## src/rtl/hardwired_control_unit_pkg.sv

```systemverilog
// Shared encodings for the hardwired control unit: states, opcodes, select codes
// and the packed control word that drives the accumulator datapath.
package hardwired_control_unit_pkg;

   localparam int DATA_W = 8;
   localparam int IR_W   = 16;

   localparam int FLAG_Z = 0;
   localparam int FLAG_C = 1;
   localparam int FLAG_N = 2;
   localparam int FLAG_O = 3;

   typedef enum logic [2:0] {
      S_INIT = 3'd0,
      S_T0   = 3'd1,
      S_T1   = 3'd2,
      S_T2   = 3'd3,
      S_T3   = 3'd4,
      S_HALT = 3'd5
   } state_t;

   localparam logic [3:0] OP_LD  = 4'h0;
   localparam logic [3:0] OP_ST  = 4'h1;
   localparam logic [3:0] OP_LDI = 4'h2;
   localparam logic [3:0] OP_MOV = 4'h3;
   localparam logic [3:0] OP_ADD = 4'h4;
   localparam logic [3:0] OP_SUB = 4'h5;
   localparam logic [3:0] OP_AND = 4'h6;
   localparam logic [3:0] OP_OR  = 4'h7;
   localparam logic [3:0] OP_XOR = 4'h8;
   localparam logic [3:0] OP_NOT = 4'h9;
   localparam logic [3:0] OP_LSL = 4'hA;
   localparam logic [3:0] OP_LSR = 4'hB;
   localparam logic [3:0] OP_BRA = 4'hC;
   localparam logic [3:0] OP_BNE = 4'hD;
   localparam logic [3:0] OP_INC = 4'hE;
   localparam logic [3:0] OP_HLT = 4'hF;

   localparam logic [1:0] FS_DEC  = 2'b00;
   localparam logic [1:0] FS_INC  = 2'b01;
   localparam logic [1:0] FS_LOAD = 2'b10;
   localparam logic [1:0] FS_CLR  = 2'b11;

   localparam logic [3:0] ALU_PASS_A = 4'b0000;
   localparam logic [3:0] ALU_NOT    = 4'b0011;
   localparam logic [3:0] ALU_ADD    = 4'b0100;
   localparam logic [3:0] ALU_SUB    = 4'b0110;
   localparam logic [3:0] ALU_AND    = 4'b0111;
   localparam logic [3:0] ALU_OR     = 4'b1000;
   localparam logic [3:0] ALU_XOR    = 4'b1001;
   localparam logic [3:0] ALU_LSL    = 4'b1010;
   localparam logic [3:0] ALU_LSR    = 4'b1011;

   localparam logic [1:0] MUXA_IR   = 2'b00;
   localparam logic [1:0] MUXA_MEM  = 2'b01;
   localparam logic [1:0] MUXA_ARFC = 2'b10;
   localparam logic [1:0] MUXA_ALU  = 2'b11;
   localparam logic [1:0] MUXB_IR   = 2'b01;
   localparam logic [1:0] MUXB_MEM  = 2'b10;
   localparam logic [1:0] MUXB_ALU  = 2'b11;
   localparam logic       MUXC_ARF  = 1'b0;
   localparam logic       MUXC_RF   = 1'b1;

   localparam logic [1:0] ARF_PC = 2'b00;
   localparam logic [1:0] ARF_AR = 2'b10;
   localparam logic [1:0] ARF_SP = 2'b11;

   localparam logic [2:0] ARF_EN_NONE = 3'b111;
   localparam logic [2:0] ARF_EN_ALL  = 3'b000;
   localparam logic [2:0] ARF_EN_PC   = 3'b110;
   localparam logic [2:0] ARF_EN_AR   = 3'b101;
   localparam logic [3:0] RF_EN_NONE  = 4'b1111;
   localparam logic [3:0] RF_EN_ALL   = 4'b0000;

   typedef struct packed {
      logic [1:0] rf_out_a_sel;
      logic [1:0] rf_out_b_sel;
      logic [1:0] rf_fun_sel;
      logic [3:0] rf_reg_sel;
      logic [3:0] alu_fun_sel;
      logic [1:0] arf_out_c_sel;
      logic [1:0] arf_out_d_sel;
      logic [1:0] arf_fun_sel;
      logic [2:0] arf_reg_sel;
      logic       ir_lh;
      logic       ir_enable;
      logic [1:0] ir_fun_sel;
      logic       mem_wr;
      logic       mem_cs;
      logic [1:0] mux_a_sel;
      logic [1:0] mux_b_sel;
      logic       mux_c_sel;
      logic       halted;
   } ctrl_t;

   localparam ctrl_t CTRL_IDLE = '{
      rf_out_a_sel: 2'b00, rf_out_b_sel: 2'b00, rf_fun_sel: FS_LOAD, rf_reg_sel: RF_EN_NONE,
      alu_fun_sel: ALU_PASS_A, arf_out_c_sel: ARF_PC, arf_out_d_sel: ARF_PC,
      arf_fun_sel: FS_LOAD, arf_reg_sel: ARF_EN_NONE, ir_lh: 1'b0, ir_enable: 1'b0,
      ir_fun_sel: FS_LOAD, mem_wr: 1'b0, mem_cs: 1'b1, mux_a_sel: MUXA_IR,
      mux_b_sel: 2'b00, mux_c_sel: MUXC_ARF, halted: 1'b0
   };

   // Register-file enables are active-low, one bit per register R1..R4.
   function automatic logic [3:0] rf_enable(input logic [1:0] code);
      return ~(4'b0001 << code);
   endfunction

   function automatic logic [3:0] alu_code(input logic [3:0] opc);
      case (opc)
         OP_ADD:  return ALU_ADD;
         OP_SUB:  return ALU_SUB;
         OP_AND:  return ALU_AND;
         OP_OR:   return ALU_OR;
         OP_XOR:  return ALU_XOR;
         OP_LSL:  return ALU_LSL;
         OP_LSR:  return ALU_LSR;
         default: return ALU_PASS_A;
      endcase
   endfunction

endpackage

```

## src/rtl/hardwired_control_unit_cu_decoder.sv

```systemverilog
// Combinational decode of state, instruction high byte and ALU flags into the
// full datapath control word.
module cu_decoder
   import hardwired_control_unit_pkg::*;
(
   input  state_t            state,
   input  logic [DATA_W-1:0] ir_hi,
   input  logic [3:0]        flags,
   output ctrl_t             ctrl
);

   logic [3:0] opc;
   logic [1:0] rd;
   logic [1:0] rs;
   logic       unused_flags;

   assign opc          = ir_hi[7:4];
   assign rd           = ir_hi[3:2];
   assign rs           = ir_hi[1:0];
   assign unused_flags = ^{flags[FLAG_C], flags[FLAG_N], flags[FLAG_O]};

   always_comb begin
      ctrl = CTRL_IDLE;
      case (state)
         S_INIT: begin
            ctrl.rf_reg_sel  = RF_EN_ALL;
            ctrl.rf_fun_sel  = FS_CLR;
            ctrl.arf_reg_sel = ARF_EN_ALL;
            ctrl.arf_fun_sel = FS_CLR;
         end
         S_T0, S_T1: begin
            ctrl.arf_out_d_sel = ARF_PC;
            ctrl.mem_cs        = 1'b0;
            ctrl.ir_enable     = 1'b1;
            ctrl.ir_fun_sel    = FS_LOAD;
            ctrl.ir_lh         = (state == S_T1);
            ctrl.arf_reg_sel   = ARF_EN_PC;
            ctrl.arf_fun_sel   = FS_INC;
         end
         S_T2: begin
            case (opc)
               OP_LD, OP_ST: begin
                  ctrl.mux_b_sel   = MUXB_IR;
                  ctrl.arf_reg_sel = ARF_EN_AR;
               end
               OP_LDI: begin
                  ctrl.mux_a_sel  = MUXA_IR;
                  ctrl.rf_reg_sel = rf_enable(rd);
               end
               OP_MOV: begin
                  ctrl.rf_out_a_sel = rs;
                  ctrl.mux_c_sel    = MUXC_RF;
                  ctrl.mux_a_sel    = MUXA_ALU;
                  ctrl.rf_reg_sel   = rf_enable(rd);
               end
               OP_ADD, OP_SUB, OP_AND, OP_OR, OP_XOR: begin
                  ctrl.rf_out_a_sel = rd;
                  ctrl.rf_out_b_sel = rs;
                  ctrl.mux_c_sel    = MUXC_RF;
                  ctrl.alu_fun_sel  = alu_code(opc);
                  ctrl.mux_a_sel    = MUXA_ALU;
                  ctrl.rf_reg_sel   = rf_enable(rd);
               end
               OP_NOT: begin
                  ctrl.rf_out_b_sel = rs;
                  ctrl.alu_fun_sel  = ALU_NOT;
                  ctrl.mux_a_sel    = MUXA_ALU;
                  ctrl.rf_reg_sel   = rf_enable(rd);
               end
               OP_LSL, OP_LSR: begin
                  ctrl.rf_out_a_sel = rd;
                  ctrl.mux_c_sel    = MUXC_RF;
                  ctrl.alu_fun_sel  = alu_code(opc);
                  ctrl.mux_a_sel    = MUXA_ALU;
                  ctrl.rf_reg_sel   = rf_enable(rd);
               end
               OP_BRA: begin
                  ctrl.mux_b_sel   = MUXB_IR;
                  ctrl.arf_reg_sel = ARF_EN_PC;
               end
               OP_BNE: begin
                  if (!flags[FLAG_Z]) begin
                     ctrl.mux_b_sel   = MUXB_IR;
                     ctrl.arf_reg_sel = ARF_EN_PC;
                  end
               end
               OP_INC: begin
                  ctrl.rf_fun_sel = FS_INC;
                  ctrl.rf_reg_sel = rf_enable(rd);
               end
               // HLT issues nothing here; the state machine moves to HALT.
               default: ;
            endcase
         end
         S_T3: begin
            case (opc)
               OP_LD: begin
                  ctrl.arf_out_d_sel = ARF_AR;
                  ctrl.mem_cs        = 1'b0;
                  ctrl.mux_a_sel     = MUXA_MEM;
                  ctrl.rf_reg_sel    = rf_enable(rd);
               end
               OP_ST: begin
                  ctrl.rf_out_a_sel  = rs;
                  ctrl.mux_c_sel     = MUXC_RF;
                  ctrl.alu_fun_sel   = ALU_PASS_A;
                  ctrl.arf_out_d_sel = ARF_AR;
                  ctrl.mem_cs        = 1'b0;
                  ctrl.mem_wr        = 1'b1;
               end
               default: ;
            endcase
         end
         S_HALT: ctrl.halted = 1'b1;
         default: ;
      endcase
   end

endmodule

```

## src/rtl/hardwired_control_unit.sv

```systemverilog
// Hardwired control unit top: state register and sequencing; all control
// outputs come from the combinational decoder.
module hardwired_control_unit
   import hardwired_control_unit_pkg::*;
(
   input  logic            Clock,
   input  logic            Reset,
   input  logic [IR_W-1:0] IR_In,
   input  logic [3:0]      Flags,
   output logic [1:0]      RF_OutASel,
   output logic [1:0]      RF_OutBSel,
   output logic [1:0]      RF_FunSel,
   output logic [3:0]      RF_RegSel,
   output logic [3:0]      ALU_FunSel,
   output logic [1:0]      ARF_OutCSel,
   output logic [1:0]      ARF_OutDSel,
   output logic [1:0]      ARF_FunSel,
   output logic [2:0]      ARF_RegSel,
   output logic            IR_LH,
   output logic            IR_Enable,
   output logic [1:0]      IR_Funsel,
   output logic            Mem_WR,
   output logic            Mem_CS,
   output logic [1:0]      MuxASel,
   output logic [1:0]      MuxBSel,
   output logic            MuxCSel,
   output logic            Halted,
   output logic [2:0]      SC
);

   state_t     state;
   state_t     next_state;
   ctrl_t      ctrl;
   logic [3:0] opc;
   logic       unused_ir;

   assign opc       = IR_In[IR_W-1 -: 4];
   assign unused_ir = ^IR_In[IR_W-DATA_W-1:0];

   always_ff @(posedge Clock or posedge Reset) begin
      if (Reset) state <= S_INIT;
      else       state <= next_state;
   end

   // LD/ST need a second execute cycle for the memory access; HLT parks in HALT.
   always_comb begin
      next_state = state;
      case (state)
         S_INIT: next_state = S_T0;
         S_T0:   next_state = S_T1;
         S_T1:   next_state = S_T2;
         S_T2: begin
            if (opc == OP_HLT)                      next_state = S_HALT;
            else if (opc == OP_LD || opc == OP_ST)  next_state = S_T3;
            else                                    next_state = S_T0;
         end
         S_T3:   next_state = S_T0;
         S_HALT: next_state = S_HALT;
         default: next_state = S_INIT;
      endcase
   end

   cu_decoder u_decoder (
      .state (state),
      .ir_hi (IR_In[IR_W-1 -: DATA_W]),
      .flags (Flags),
      .ctrl  (ctrl)
   );

   assign RF_OutASel  = ctrl.rf_out_a_sel;
   assign RF_OutBSel  = ctrl.rf_out_b_sel;
   assign RF_FunSel   = ctrl.rf_fun_sel;
   assign RF_RegSel   = ctrl.rf_reg_sel;
   assign ALU_FunSel  = ctrl.alu_fun_sel;
   assign ARF_OutCSel = ctrl.arf_out_c_sel;
   assign ARF_OutDSel = ctrl.arf_out_d_sel;
   assign ARF_FunSel  = ctrl.arf_fun_sel;
   assign ARF_RegSel  = ctrl.arf_reg_sel;
   assign IR_LH       = ctrl.ir_lh;
   assign IR_Enable   = ctrl.ir_enable;
   assign IR_Funsel   = ctrl.ir_fun_sel;
   assign Mem_WR      = ctrl.mem_wr;
   assign Mem_CS      = ctrl.mem_cs;
   assign MuxASel     = ctrl.mux_a_sel;
   assign MuxBSel     = ctrl.mux_b_sel;
   assign MuxCSel     = ctrl.mux_c_sel;
   assign Halted      = ctrl.halted;
   assign SC          = state;

endmodule

```

## config.mk

```make
export PLATFORM = ihp-sg13g2
export DESIGN_NAME = hardwired_control_unit
export DESIGN_NICKNAME = d
export VERILOG_FILES = /design/src/rtl/hardwired_control_unit_pkg.sv /design/src/rtl/hardwired_control_unit_cu_decoder.sv /design/src/rtl/hardwired_control_unit.sv
export SDC_FILE = /design/constraint.sdc
export NUM_CORES = 1
export LEC_CHECK = 0
export ABC_AREA = 0
export BUFFER_PORTS_ARGS = -buffer_cell sg13g2_buf_2
export CORE_AREA = 20 20 83 86
export DETAILED_ROUTE_END_ITERATION = 7
export DIE_AREA = 0 0 103 106
export PLACE_DENSITY = 0.69
export SETUP_SLACK_MARGIN = 0.4
export SLEW_MARGIN = 10
export SYNTH_ARGS = -nofsm -noshare
export SYNTH_HDL_FRONTEND = slang
export SYNTH_HIERARCHICAL = 1
export SYNTH_SLANG_ARGS = --single-unit
```

## constraint.sdc

```tcl
create_clock -name Clock -period 1.6 [get_ports Clock]
set_input_delay 0.24 -clock Clock [delete_from_list [all_inputs] [get_ports Clock]]
set_output_delay 0.24 -clock Clock [all_outputs]
set_load 0.01 [all_outputs]
```

# Word level (Yosys, flattened, before mapping)
# Index checks and enable logic that the tools add are counted.
[totals]
ff_bits = 3
out_inout_bits = 38
wordCells = 71
[classes]
n_eq_ne = 20
n_shift = 1
n_mux = 36
bitwise = 1
reduce_logical = 12
[op_table]
columns = ["op", "n"]
rows = [
  ["4-bit equality test, second input constant", 8],
  ["4-bit one-hot mux with 7 select lines", 1],
  ["2-bit one-hot mux with 2 select lines", 6],
  ["3-bit one-hot mux with 3 select lines", 2],
  ["4-bit by 3-bit equality test with 1-bit output, second input constant", 4],
  ["2-bit 2-to-1 mux", 8],
  ["4-bit 2-to-1 mux", 4],
  ["3-bit one-hot mux with 5 select lines", 1],
  ["4-bit one-hot mux with 3 select lines", 1],
  ["11-bit OR reduction", 1],
  ["9-bit OR reduction", 1],
  ["4-bit by 2-bit equality test with 1-bit output, second input constant", 2],
  ["1-bit 2-to-1 mux", 8],
  ["4-bit one-hot mux with 2 select lines", 1],
  ["8-bit OR reduction", 1],
  ["7-bit OR reduction", 1],
  ["3-bit by 2-bit equality test with 1-bit output, second input constant", 2],
  ["3-bit equality test, second input constant", 2],
  ["3-bit 2-to-1 mux", 2],
  ["2-bit OR reduction", 3],
  ["6-bit OR reduction", 1],
  ["4-bit by 1-bit equality test with 1-bit output, second input constant", 1],
  ["4-bit zero test", 1],
  ["4-bit NOT", 1],
  ["6 further kinds", 7],
]

# Depth between registers and ports, before layout
# Gate-level depths: netlist of run 1.
[depth]
word_depth = 5
mapped_depth = 5
depth_no_buf = 4

# By module
# The synthesis of run 1 kept the hierarchy.
[modules_own_cells]
columns = ["module", "instances", "cells_per_inst", "area_per_inst_um2"]
rows = [
  ["cu_decoder", 1, 87, 791.1],
  ["hardwired_control_unit", 1, 15, 266.7],
]

# Worst setup path before layout of run 1
# No wires, ideal clock.
[synth_timing]
path_type = "register to output"
startpoint = "reg state[1] (netlist: SC[1])"
endpoint = "out RF_FunSel[0]"
arrival_time_ps = 921
t_required_ps = 1360
setup_slack_ps = 439
stages_incl_launch_ff = 5
path_cell_list = "dfrbpq_1 inv_1 nor3_2 nand4_1 nand2_1"
[synth_via]
elab_chain_cells = 2
[synth_lines]
columns = ["item", "line_no", "source"]
rows = [
  ["from (decl)", "hardwired_control_unit.sv:31", "state_t state;"],
  ["from (signal assigned)", "hardwired_control_unit.sv:42", "else state <= next_state;"],
  ["3-bit by 2-bit equality test with 1-bit output / 3-bit zero test (equally long branches)", "hardwired_control_unit_cu_decoder.sv:24", "case (state)"],
  ["2-bit one-hot mux with 2 select lines (*)", "hardwired_control_unit_cu_decoder.sv:24", ""],
  ["to (decl)", "hardwired_control_unit.sv:12", "output logic [1:0] RF_FunSel,"],
]
# Mark *: on every way between the ends. The rest lies on a longest branch, timed or not.

# Final worst setup path of run 1
[layout_timing]
startpoint = "reg state[2] (netlist: SC[2])"
endpoint = "out MuxASel[0]"
[layout_via]
elab_chain_cells = 2
[layout_lines]
columns = ["item", "line_no", "source"]
rows = [
  ["3-bit equality test / 3-bit by 2-bit equality test with 1-bit output (equally long branches)", "hardwired_control_unit_cu_decoder.sv:24", ""],
  ["2-bit one-hot mux with 2 select lines (*)", "hardwired_control_unit_cu_decoder.sv:24", ""],
  ["to (decl)", "hardwired_control_unit.sv:24", "output logic [1:0] MuxASel,"],
]
# Marks and branches as above.

==> run_results.csv, run 1 <==
group,metric,value,unit
synth,yosys-top-cells-count,"inv_1, o21ai_1, nor2_1",
critical_path,critical_path.top_delay_family,"simple AND/OR/NAND/NOR gates",
detailed_routing,routed_wl,3570,um
detailed_routing,drc_errors,0,
grt,grt_pass1_vias,793,
detailed_routing,wire_per_inst,21.9,um
detailed_routing,wl_metal2,2070,um
worst_hold_path,hp-class,"input port to asynchronous set/reset pin",
clock_network,cts_tree,"done",
floorplanning,taps,0,
final_layout,finalNetCount,186,
clock_network,cts_max_level,1,
synth,synth_cell_types,26,
place,dp.final_hpwl,2960,um
power_and_ir_drop,total_power,0.000203,W
grt,grt_pass1_wl,5280,um
critical_path,crit_path_max_fanout,6,
synth,synthesis.area,1060,sq um
sta,hold_violations,0,
final_layout,largest_reg_flops,3,
clock_network,clkLatencyLatePin,0.13,ns
power_and_ir_drop,combPwrFrac,22.8,%
detailed_routing,metal4_length,45,um
clock_network,cts_hold_buffers,0,
final_layout,antennaDiodeCount,0,
critical_path,cp-start-kind,"register",
critical_path,path_common_cell,"buf_2",
sta,max_freq,0.839,GHz
critical_path,crit_arrival,0.95,ns
final_layout,area_growth,52.8,%
power_and_ir_drop,ir_drop,1250,uV
sta,slew_headroom,93.5,%
sta,drv_fanout,0,
floorplanning,fp.dieH,106,um
grt,grt_max_degree,9,
critical_path,path_class,"register to output port",
power_and_ir_drop,power-per-cell-area,126,nW/um^2
synth,seq_area_frac_synth,13.9,%
floorplanning,core-area,3770,sq um
final_layout,layout-drive-gt1-share,38.0,%
critical_path,worstPathCellList,"nand3b_1, buf_2, nor3_2, a21o_1, buf_2",
synth,synth_area_leaders,"dfrbpq_1, o21ai_1, and2_1",
floorplanning,ioPinCount,60,
clock_network,cts.clk_slew.worst_paths,0.03,ns
power_and_ir_drop,p_leak,138,nW
detailed_routing,viasPerCell,4.98,
synth,syn_area_per_cell,10.4,sq um
power_and_ir_drop,p_sw,0.0000509,W
synth,synth_top_area_share,13.9,%
sta,tightest_slew,0.164,ns
critical_path,max_stage_delay,0.22,ns
sta,maxSlewViolCount,0,
floorplanning,chipWidth,103,um
floorplanning,num_rows,16,
clock_network,cts_made_buffers,3,
sta,rsz0062_at_grt,"yes",
detailed_routing,antenna_left,0,
grt,grt.overflow.total,0,
synth,postSynthCellCount,102,
critical_path,crit_buf_inv,2,
sta,fin_crit,1.19,ns
critical_path,end_kind,"output port",
floorplanning,initial_core_util,28.0,%
synth,yosys_most_used_dff,"dfrbpq_1",
power_and_ir_drop,seqPwrFrac,46.5,%
critical_path,critical-path-slowest-cell,"dfrbpq_1",
detailed_routing,routed-wl-metal3,1450,um
synth,yosysWarnings,4,
synth,synth_area_leader_cell,"dfrbpq_1",
detailed_routing,vias,811,
sta,skew,0.00249,ns
power_and_ir_drop,clock_power_share,30.7,%
sta,finalSetupTns,0,ns
place,gp_congestion,0.574,
critical_path,required,1.36,ns
place,numPortBuffers,42,
power_and_ir_drop,p_sw_share,25.0,%
grt,grt_usage,4.44,%
sta,finalSetupViolCount,0,
clock_network,cts_buffer_depth,2,
detailed_routing,dr.first_iter.drc_count,65,
floorplanning,dieArea,10900,sq um
run,cap_violations,0,
clock_network,clockRootBuffer,"buf_2",
grt,grt_antenna_before_repair,0,
synth,ys_seq_elements,3,
power_and_ir_drop,intPower,0.000152,W
detailed_routing,drt_pass1_iterations,4,
clock_network,cts_num_sinks,3,
outcome,status,"finished clean",
sta,post-route-period-util,74.5,%
power groups by stage:
stage          clock network, W  registers [W]  logic (W)
6_report              0.0000624      0.0000945  0.0000464
5_1_grt               0.0000708      0.0000944  0.0000510
4_1_cts               0.0000634      0.0000945  0.0000439
3_5_place_dp                  0      0.0000950  0.0000414
3_3_place_gp                  0      0.0000950  0.0000401
2_1_floorplan                 0      0.0000950  0.0000281
logic make-up (layout without fill, tap and decap cells):
group | count (synthesis) | in the layout | synth area share (%)
compound gates | 21 | 21 | 19.2
xor+xnor | 2 | 2 | 2.74
buf+inv | 19 | 76 | 13.4
flops | 3 | 3 | 13.9
mux | 1 | 1 | 1.72
other cells | 2 | 6 | 1.37
simple gates | 54 | 54 | 47.7
routing by layer:
layer	up-vias	global-route usage, %	share of wire, %
Metal1	450	-	-
Metal2	351	13.1	58
Metal3	10	5.79	41
Metal4	0	0	1.3
Metal5	-	0	0
final cells by class:
cell class | count | area, sq um
Clock buffer | 3 | 27.2
Fill cell | 274 | 2160
Tie cell | 6 | 43.5
Multi-Input combinational cell | 78 | 791
Timing Repair Buffer | 61 | 533
Clock inverter | 1 | 5.44
Sequential cell | 3 | 151
Inverter | 11 | 65.3
timing repair:
action                                  4_1_cts  5_1_grt
setup buffers                                 9        4
pin swaps                                     3        6
endpoints found under the setup margin       17       19
endpoints found under the hold margin         0        0
resized for setup                             7       11
cells in the final DEF, fill, tap and decap left out, types with 2 or more instances in the layout:
master / instances
a21oi_1: 5
dfrbpq_2: 2
nor3_1: 4
buf_1: 14
or2_1: 3
inv_1: 11
buf_2: 49
nor3_2: 3
nand3b_1: 3
and2_1: 7
nand2_1: 2
a21o_1: 2
xnor2_1: 2
nand3_1: 3
nand4_1: 2
tielo: 5
nor2b_1: 5
nand2b_1: 5
o21ai_1: 11
nor2_1: 9
and3_1: 3
final timing paths:
| kind | slack [ns] | start | endpoint | depth (start not counted) |
|---|---|---|---|---|
| min in group Clock | 0.42 | IR_In[13] | SC[2] | 4 |
| max reg2reg | 0.79 | SC[0] | SC[2] | 4 |
| max | 0.41 | SC[2] | MuxASel[0] | 5 |
| min | 0.34 | Reset | SC[1] | 2 |
| min reg2reg | 0.48 | SC[1] | SC[0] | 2 |
| max in group asynchronous | 1.23 | Reset | SC[2] | 2 |
stage by stage:
step	worst slack (ns)	hold slack (ns)	util (%)	instances	area [sq um]
after floorplan	0.439	0.339	-	106	1090
after global routing	0.337	0.343	42.8	163	1620
after detailed placement	0.314	0.467	37.9	146	1430
after global placement	0.354	0.453	37.9	146	1430
final	0.408	0.342	42.8	163	1620
after CTS	0.401	0.345	41.1	159	1550
No activity file was read; power rests on OpenSTA's default activity.
==> run 2, diff against run 1 <==
==> constraint.sdc (replaced) <==
create_clock -name Clock -period 1.1 [get_ports Clock]
set_input_delay 0.165 -clock Clock [delete_from_list [all_inputs] [get_ports Clock]]
set_output_delay 0.165 -clock Clock [all_outputs]
set_load 0.01 [all_outputs]
==> run 2 against run 1 <==
  * Largest cell class is now non-clock buffers
  * Critical endpoint is now MuxCSel
  * Sequential share of layout area decreased by 1.9 points
  * Sequential power increased by 46%
  * Combinational power increased by 46%
  * Clock power increased by 44%
  * Register-to-register slack got worse by 0.57 ns
  * Total power increased by 45%
  * Sequential cell count unchanged
  * The run now ends with negative setup slack unresolved
  * Core utilization increased by 12 points
==> run_results.csv, run 2 (synthesis results as in run 1) <==
group,metric,value,unit
critical_path,worstPathCellList,"nor2_1, and3_1, o21ai_1, buf_1, o21ai_1, buf_2",
critical_path,crit_path_max_fanout,6,
sta,fin_hold_ws,0.276,ns
floorplanning,num_rows,16,
floorplanning,dieArea,10900,sq um
final_layout,antennaDiodeCount,0,
grt,grt.overflow.total,0,
critical_path,end_kind,"output port",
final_layout,layout_commonest_cell,"buf_2",
final_layout,finish.utilization,54.5,%
sta,tightest_slew,0.175,ns
sta,fin_crit,1.12,ns
floorplanning,taps,0,
sta,drv_fanout,0,
floorplanning,initial_core_util,28.0,%
critical_path,critical_path.top_delay_family,"simple AND/OR/NAND/NOR gates",
run,cap_violations,0,
critical_path,path_common_cell,"o21ai_1",
sta,hold_violations,0,
place,placed_cell_area,1510,sq um
worst_hold_path,hp-class,"input port to asynchronous set/reset pin",
sta,post-route-period-util,102,%
clock_network,cts_buffer_depth,2,
clock_network,clkLatencyLatePin,0.13,ns
floorplanning,chipWidth,103,um
outcome,violations,"negative setup slack",
critical_path,critical-path-slowest-cell,"dfrbpq_2",
power_and_ir_drop,ir_drop,1800,uV
power_and_ir_drop,total_power,0.000295,W
place,gp_congestion,0.513,
power_and_ir_drop,power-per-cell-area,144,nW/um^2
critical_path,cp-startpoint,"SC[1]",
critical_path,max_stage_delay,0.22,ns
grt,grt_pass1_wl,5510,um
floorplanning,core-area,3770,sq um
outcome,status,"complete, but fails checks",
clock_network,cts_max_level,1,
critical_path,required,0.94,ns
critical_path,critPathCapture,"MuxCSel",
clock_network,clockRootBuffer,"buf_2",
sta,slew_headroom,93.0,%
clock_network,cts_hold_buffers,0,
critical_path,reg2reg_setup_slack,0.22,ns
detailed_routing,wire_per_inst,22.8,um
critical_path,cp-start-kind,"register",
final_layout,design_area,2060,sq um
detailed_routing,drc_errors,0,
grt,grt_max_degree,9,
detailed_routing,routed_wl,3920,um
sta,max_freq,0.890,GHz
clock_network,cts_made_buffers,3,
floorplanning,ioPinCount,60,
final_layout,layout-drive-gt1-share,49.4,%
detailed_routing,viasPerCell,5.19,
place,numPortBuffers,42,
grt,grt_pass1_vias,808,
clock_network,cts.clk_slew.worst_paths,0.03,ns
sta,finalSetupViolCount,4,
final_layout,area_growth,94.3,%
sta,skew,0.00290,ns
detailed_routing,dr.first_iter.drc_count,67,
critical_path,crit_arrival,0.96,ns
critical_path,timing.rr.end,"SC[2]",
power_and_ir_drop,p_sw_share,25.6,%
final_layout,finalNetCount,195,
sta,fin_ws,-0.0240,ns
final_layout,layout_common_cells,"buf_2, buf_1, o21ai_1, inv_1, and2_1",
place,dp.final_hpwl,2880,um
critical_path,rr_startpoint,"SC[2]",
detailed_routing,antenna_left,0,
power_and_ir_drop,seqPwrFrac,46.6,%
grt,grt_antenna_before_repair,0,
critical_path,rr_worst_depth,7,
grt,grt_usage,4.63,%
detailed_routing,drt_pass1_iterations,4,
clock_network,cts_tree,"done",
critical_path,crit_cells,6,
place,place_ws,0.0590,ns
power_and_ir_drop,p_leak,130,nW
sta,maxSlewViolCount,0,
power_and_ir_drop,intPower,0.000220,W
clock_network,cts_num_sinks,3,
power_and_ir_drop,combPwrFrac,23.0,%
final_layout,largest_reg_flops,3,
sta,rsz0062_at_grt,"yes",
floorplanning,fp.dieH,106,um
critical_path,path_class,"register to output port",
critical_path,crit_buf_inv,2,
power_and_ir_drop,clock_power_share,30.4,%
power_and_ir_drop,p_sw,0.0000756,W
detailed_routing,vias,892,
-- run 2: changes by cell type in the layout (fill, tap and decap cells not counted), moves of 2 or more --
cell,before,now
a21oi_1,5,1
nor2_2,1,4
inv_2,0,2
inv_1,11,9
buf_16,0,6
nor3_2,3,6
nor3_1,4,1
nor2_1,9,6
buf_8,0,6
a21oi_2,1,5
-- run 2: area by class of cell --
| cell class | count | area [sq um] |
|---|---|---|
| fill | 204 | 1720 |
| clock buffer | 3 | 27.2 |
| multi-input combinational | 78 | 842 |
| sequential | 3 | 152 |
| inverter | 11 | 68.9 |
| clock inverter | 1 | 5.44 |
| tie | 6 | 43.5 |
| timing repair buffer | 70 | 916 |
-- run 2: worst min path at each step --
stage | end | slack [ns] | cells past startpoint
detailed placement | SC[0] | 0.41 | 2
CTS | SC[0] | 0.28 | 2
global route | SC[0] | 0.28 | 2
global placement | SC[1] | 0.41 | 2
floorplan | SC[1] | 0.29 | 1
finish | SC[1] | 0.28 | 2
-- run 2: power groups by stage --
stage / logic, W / registers [W] / clock network (W)
2_1_floorplan: 0.0000430 / 0.000139 / 0
3_3_place_gp: 0.0000621 / 0.000139 / 0
3_5_place_dp: 0.0000642 / 0.000139 / 0
4_1_cts: 0.0000656 / 0.000138 / 0.0000909
5_1_grt: 0.0000752 / 0.000138 / 0.0000982
6_report: 0.0000679 / 0.000138 / 0.0000897
-- run 2: what timing repair did --
action	in CTS	in global routing
setup endpoints to repair	34	34
gates resized for setup	25	21
setup buffers	9	9
pin swaps	8	10
-- run 2: routing by layer --
layer	share of wire, %	GRT usage [%]	up-vias	routed length (um)
Metal5	0.36	0	-	14
Metal1	-	-	471	-
Metal2	60	13.7	396	2350
Metal4	1.7	0	2	66
Metal3	38	6.06	23	1490
-- run 2: worst reg2reg max path, stage delays in order, from the launching register on --
cell and delay, ns:
dfrbpq_2 0.21, buf_8 0.09, buf_16 0.07, buf_16 0.07, buf_16 0.07, buf_16 0.07
nand3b_1 0.10, o21ai_1 0.08
-- run 2: metrics by stage --
step           setup TNS, ns  instances
4_1_cts                    0        163
5_1_grt                -1.12        172
6_report             -0.0639        172
2_1_floorplan              0        106
3_5_place_dp               0        150
3_3_place_gp               0        150
==> run 3, diff against run 2 <==
==> constraint.sdc (replaced) <==
create_clock -name Clock -period 1.1 [get_ports Clock]
set_input_delay 0.165 -clock Clock [delete_from_list [all_inputs] [get_ports Clock]]
set_output_delay 0.165 -clock Clock [all_outputs]
set_load 0.02 [all_outputs]
==> run 3 against run 2 <==
  * The run still ends with negative setup slack unresolved
  * Sequential cell count unchanged
  * Worst hold slack about the same
  * Fmax decreased by 2.2%
==> run_results.csv, run 3 (synthesis results as in run 1) <==
group,metric,value,unit
final_layout,finalNetCount,201,
sta,finalSetupViolCount,13,
sta,rsz0062_at_grt,"yes",
floorplanning,num_rows,16,
sta,skew,0.00194,ns
place,dp.final_hpwl,2980,um
place,placed_cell_area,1540,sq um
grt,metal2_usage,14.9,%
detailed_routing,routed_wl,4140,um
run,cap_violations,0,
clock_network,cts_hold_buffers,0,
outcome,status,"complete, but fails checks",
final_layout,largest_reg_flops,3,
sta,fin_hold_ws,0.276,ns
detailed_routing,drc_errors,0,
place,place_ws,0.0208,ns
critical_path,critPathCapture,"RF_OutBSel[0]",
detailed_routing,routed-wl-metal3,1530,um
floorplanning,ioPinCount,60,
floorplanning,core-area,3770,sq um
clock_network,cts_buffer_depth,2,
detailed_routing,vias,926,
sta,maxSlewViolCount,0,
grt,grt_max_degree,9,
critical_path,crit_arrival,0.98,ns
detailed_routing,drt_pass1_iterations,4,
sta,fin_crit,1.15,ns
critical_path,cp-start-kind,"register",
grt,grt_pass1_wl,6000,um
critical_path,required,0.94,ns
worst_hold_path,hp-class,"input port to asynchronous set/reset pin",
clock_network,cts_max_level,1,
grt,use_metal3,6.22,%
final_layout,layout_commonest_cell,"buf_2",
clock_network,clkLatencyLatePin,0.13,ns
floorplanning,taps,0,
detailed_routing,dr.first_iter.drc_count,44,
clock_network,clockRootBuffer,"buf_2",
clock_network,cts_made_buffers,3,
detailed_routing,viasPerCell,5.20,
sta,max_freq,0.870,GHz
final_layout,area_growth,106,%
final_layout,layout-drive-gt1-share,51.7,%
critical_path,reg2reg_setup_slack,0.34,ns
sta,finalSetupTns,-0.301,ns
sta,slew_headroom,93.3,%
critical_path,path_class,"register to output port",
grt,grt.overflow.total,0,
grt,grt_antenna_before_repair,0,
floorplanning,fp.dieH,106,um
critical_path,timing.rr.end,"SC[2]",
final_layout,layout_common_cells,"buf_2, buf_8, buf_1, o21ai_1, inv_1",
power_and_ir_drop,ir_drop,2190,uV
sta,hold_violations,0,
sta,tightest_slew,0.167,ns
detailed_routing,metal4_length,131,um
power_and_ir_drop,power-per-cell-area,139,nW/um^2
final_layout,antennaDiodeCount,0,
outcome,violations,"negative setup slack",
detailed_routing,wl_metal2,2480,um
place,gp_congestion,0.535,
critical_path,rr_worst_depth,5,
detailed_routing,antenna_left,0,
critical_path,crit_path_max_fanout,6,
sta,post-route-period-util,105,%
final_layout,design_area,2180,sq um
floorplanning,dieArea,10900,sq um
grt,grt_pass1_vias,900,
sta,fin_ws,-0.0498,ns
clock_network,cts.clk_slew.worst_paths,0.03,ns
grt,metal4_usage,0,%
critical_path,rr_startpoint,"SC[2]",
place,numPortBuffers,42,
clock_network,cts_num_sinks,3,
clock_network,cts_tree,"done",
grt,grt_usage,4.93,%
grt,gr-max-usage-layer,"Metal2",
detailed_routing,wire_per_inst,23.3,um
critical_path,end_kind,"output port",
sta,drv_fanout,0,
floorplanning,initial_core_util,28.0,%
power_and_ir_drop,total_power,0.000303,W
floorplanning,chipWidth,103,um
critical_path,cp-startpoint,"SC[1]",
power_and_ir_drop,p_leak,124,nW
run 3: critical path, stage by stage, from the launching register on:
cell	delay, ns
dfrbpq_2	0.22
inv_4	0.04
nor3_2	0.14
buf_2	0.15
and2_1	0.11
and2_1	0.11
buf_8	0.09
run 3: repair_timing:
| item | CTS | global route |
|---|---|---|
| endpoints found under the setup margin | 34 | 34 |
| pin swaps | 10 | 12 |
| resized for setup | 33 | 12 |
| setup buffers | 16 | 8 |
| gates cloned | 0 | 0 |
run 3: cell type report:
class                      instances  area (sq um)
timing repair buffer              76          1020
clock inverter                     1          5.44
inverter                          11          74.4
clock buffer                       3          27.2
sequential                         3           152
multi-input combinational         78           853
tie                                6          43.5
fill                             208          1590
run 3: how the worst min path moves through the flow:
| stage | end | cells after the start |
|---|---|---|
| 6_report | SC[2] | 2 |
| 5_1_grt | SC[2] | 2 |
| 3_5_place_dp | SC[1] | 2 |
| 3_3_place_gp | SC[1] | 2 |
| 4_1_cts | SC[2] | 2 |
| 2_1_floorplan | SC[1] | 1 |
run 3: per-stage QoR:
| stage | utilization [%] | cells |
|---|---|---|
| 3_5_place_dp | 40.9 | 150 |
| 4_1_cts | 53.5 | 170 |
| 3_3_place_gp | 40.9 | 150 |
| 6_report | 57.7 | 178 |
| 2_1_floorplan | - | 106 |
| 5_1_grt | 57.7 | 178 |
run 3: per-layer routing:
metal,up-vias,share of wire [%]
Metal2,424,60
Metal3,22,37
Metal1,480,-
Metal5,-,0
Metal4,0,3.2
run 3: power by group:
group / internal (W) / switching [W]
Sequential: 0.000138 / 0
Clock: 0.0000559 / 0.0000346
Combinational: 0.0000275 / 0.0000474
Total: 0.000221 / 0.0000820
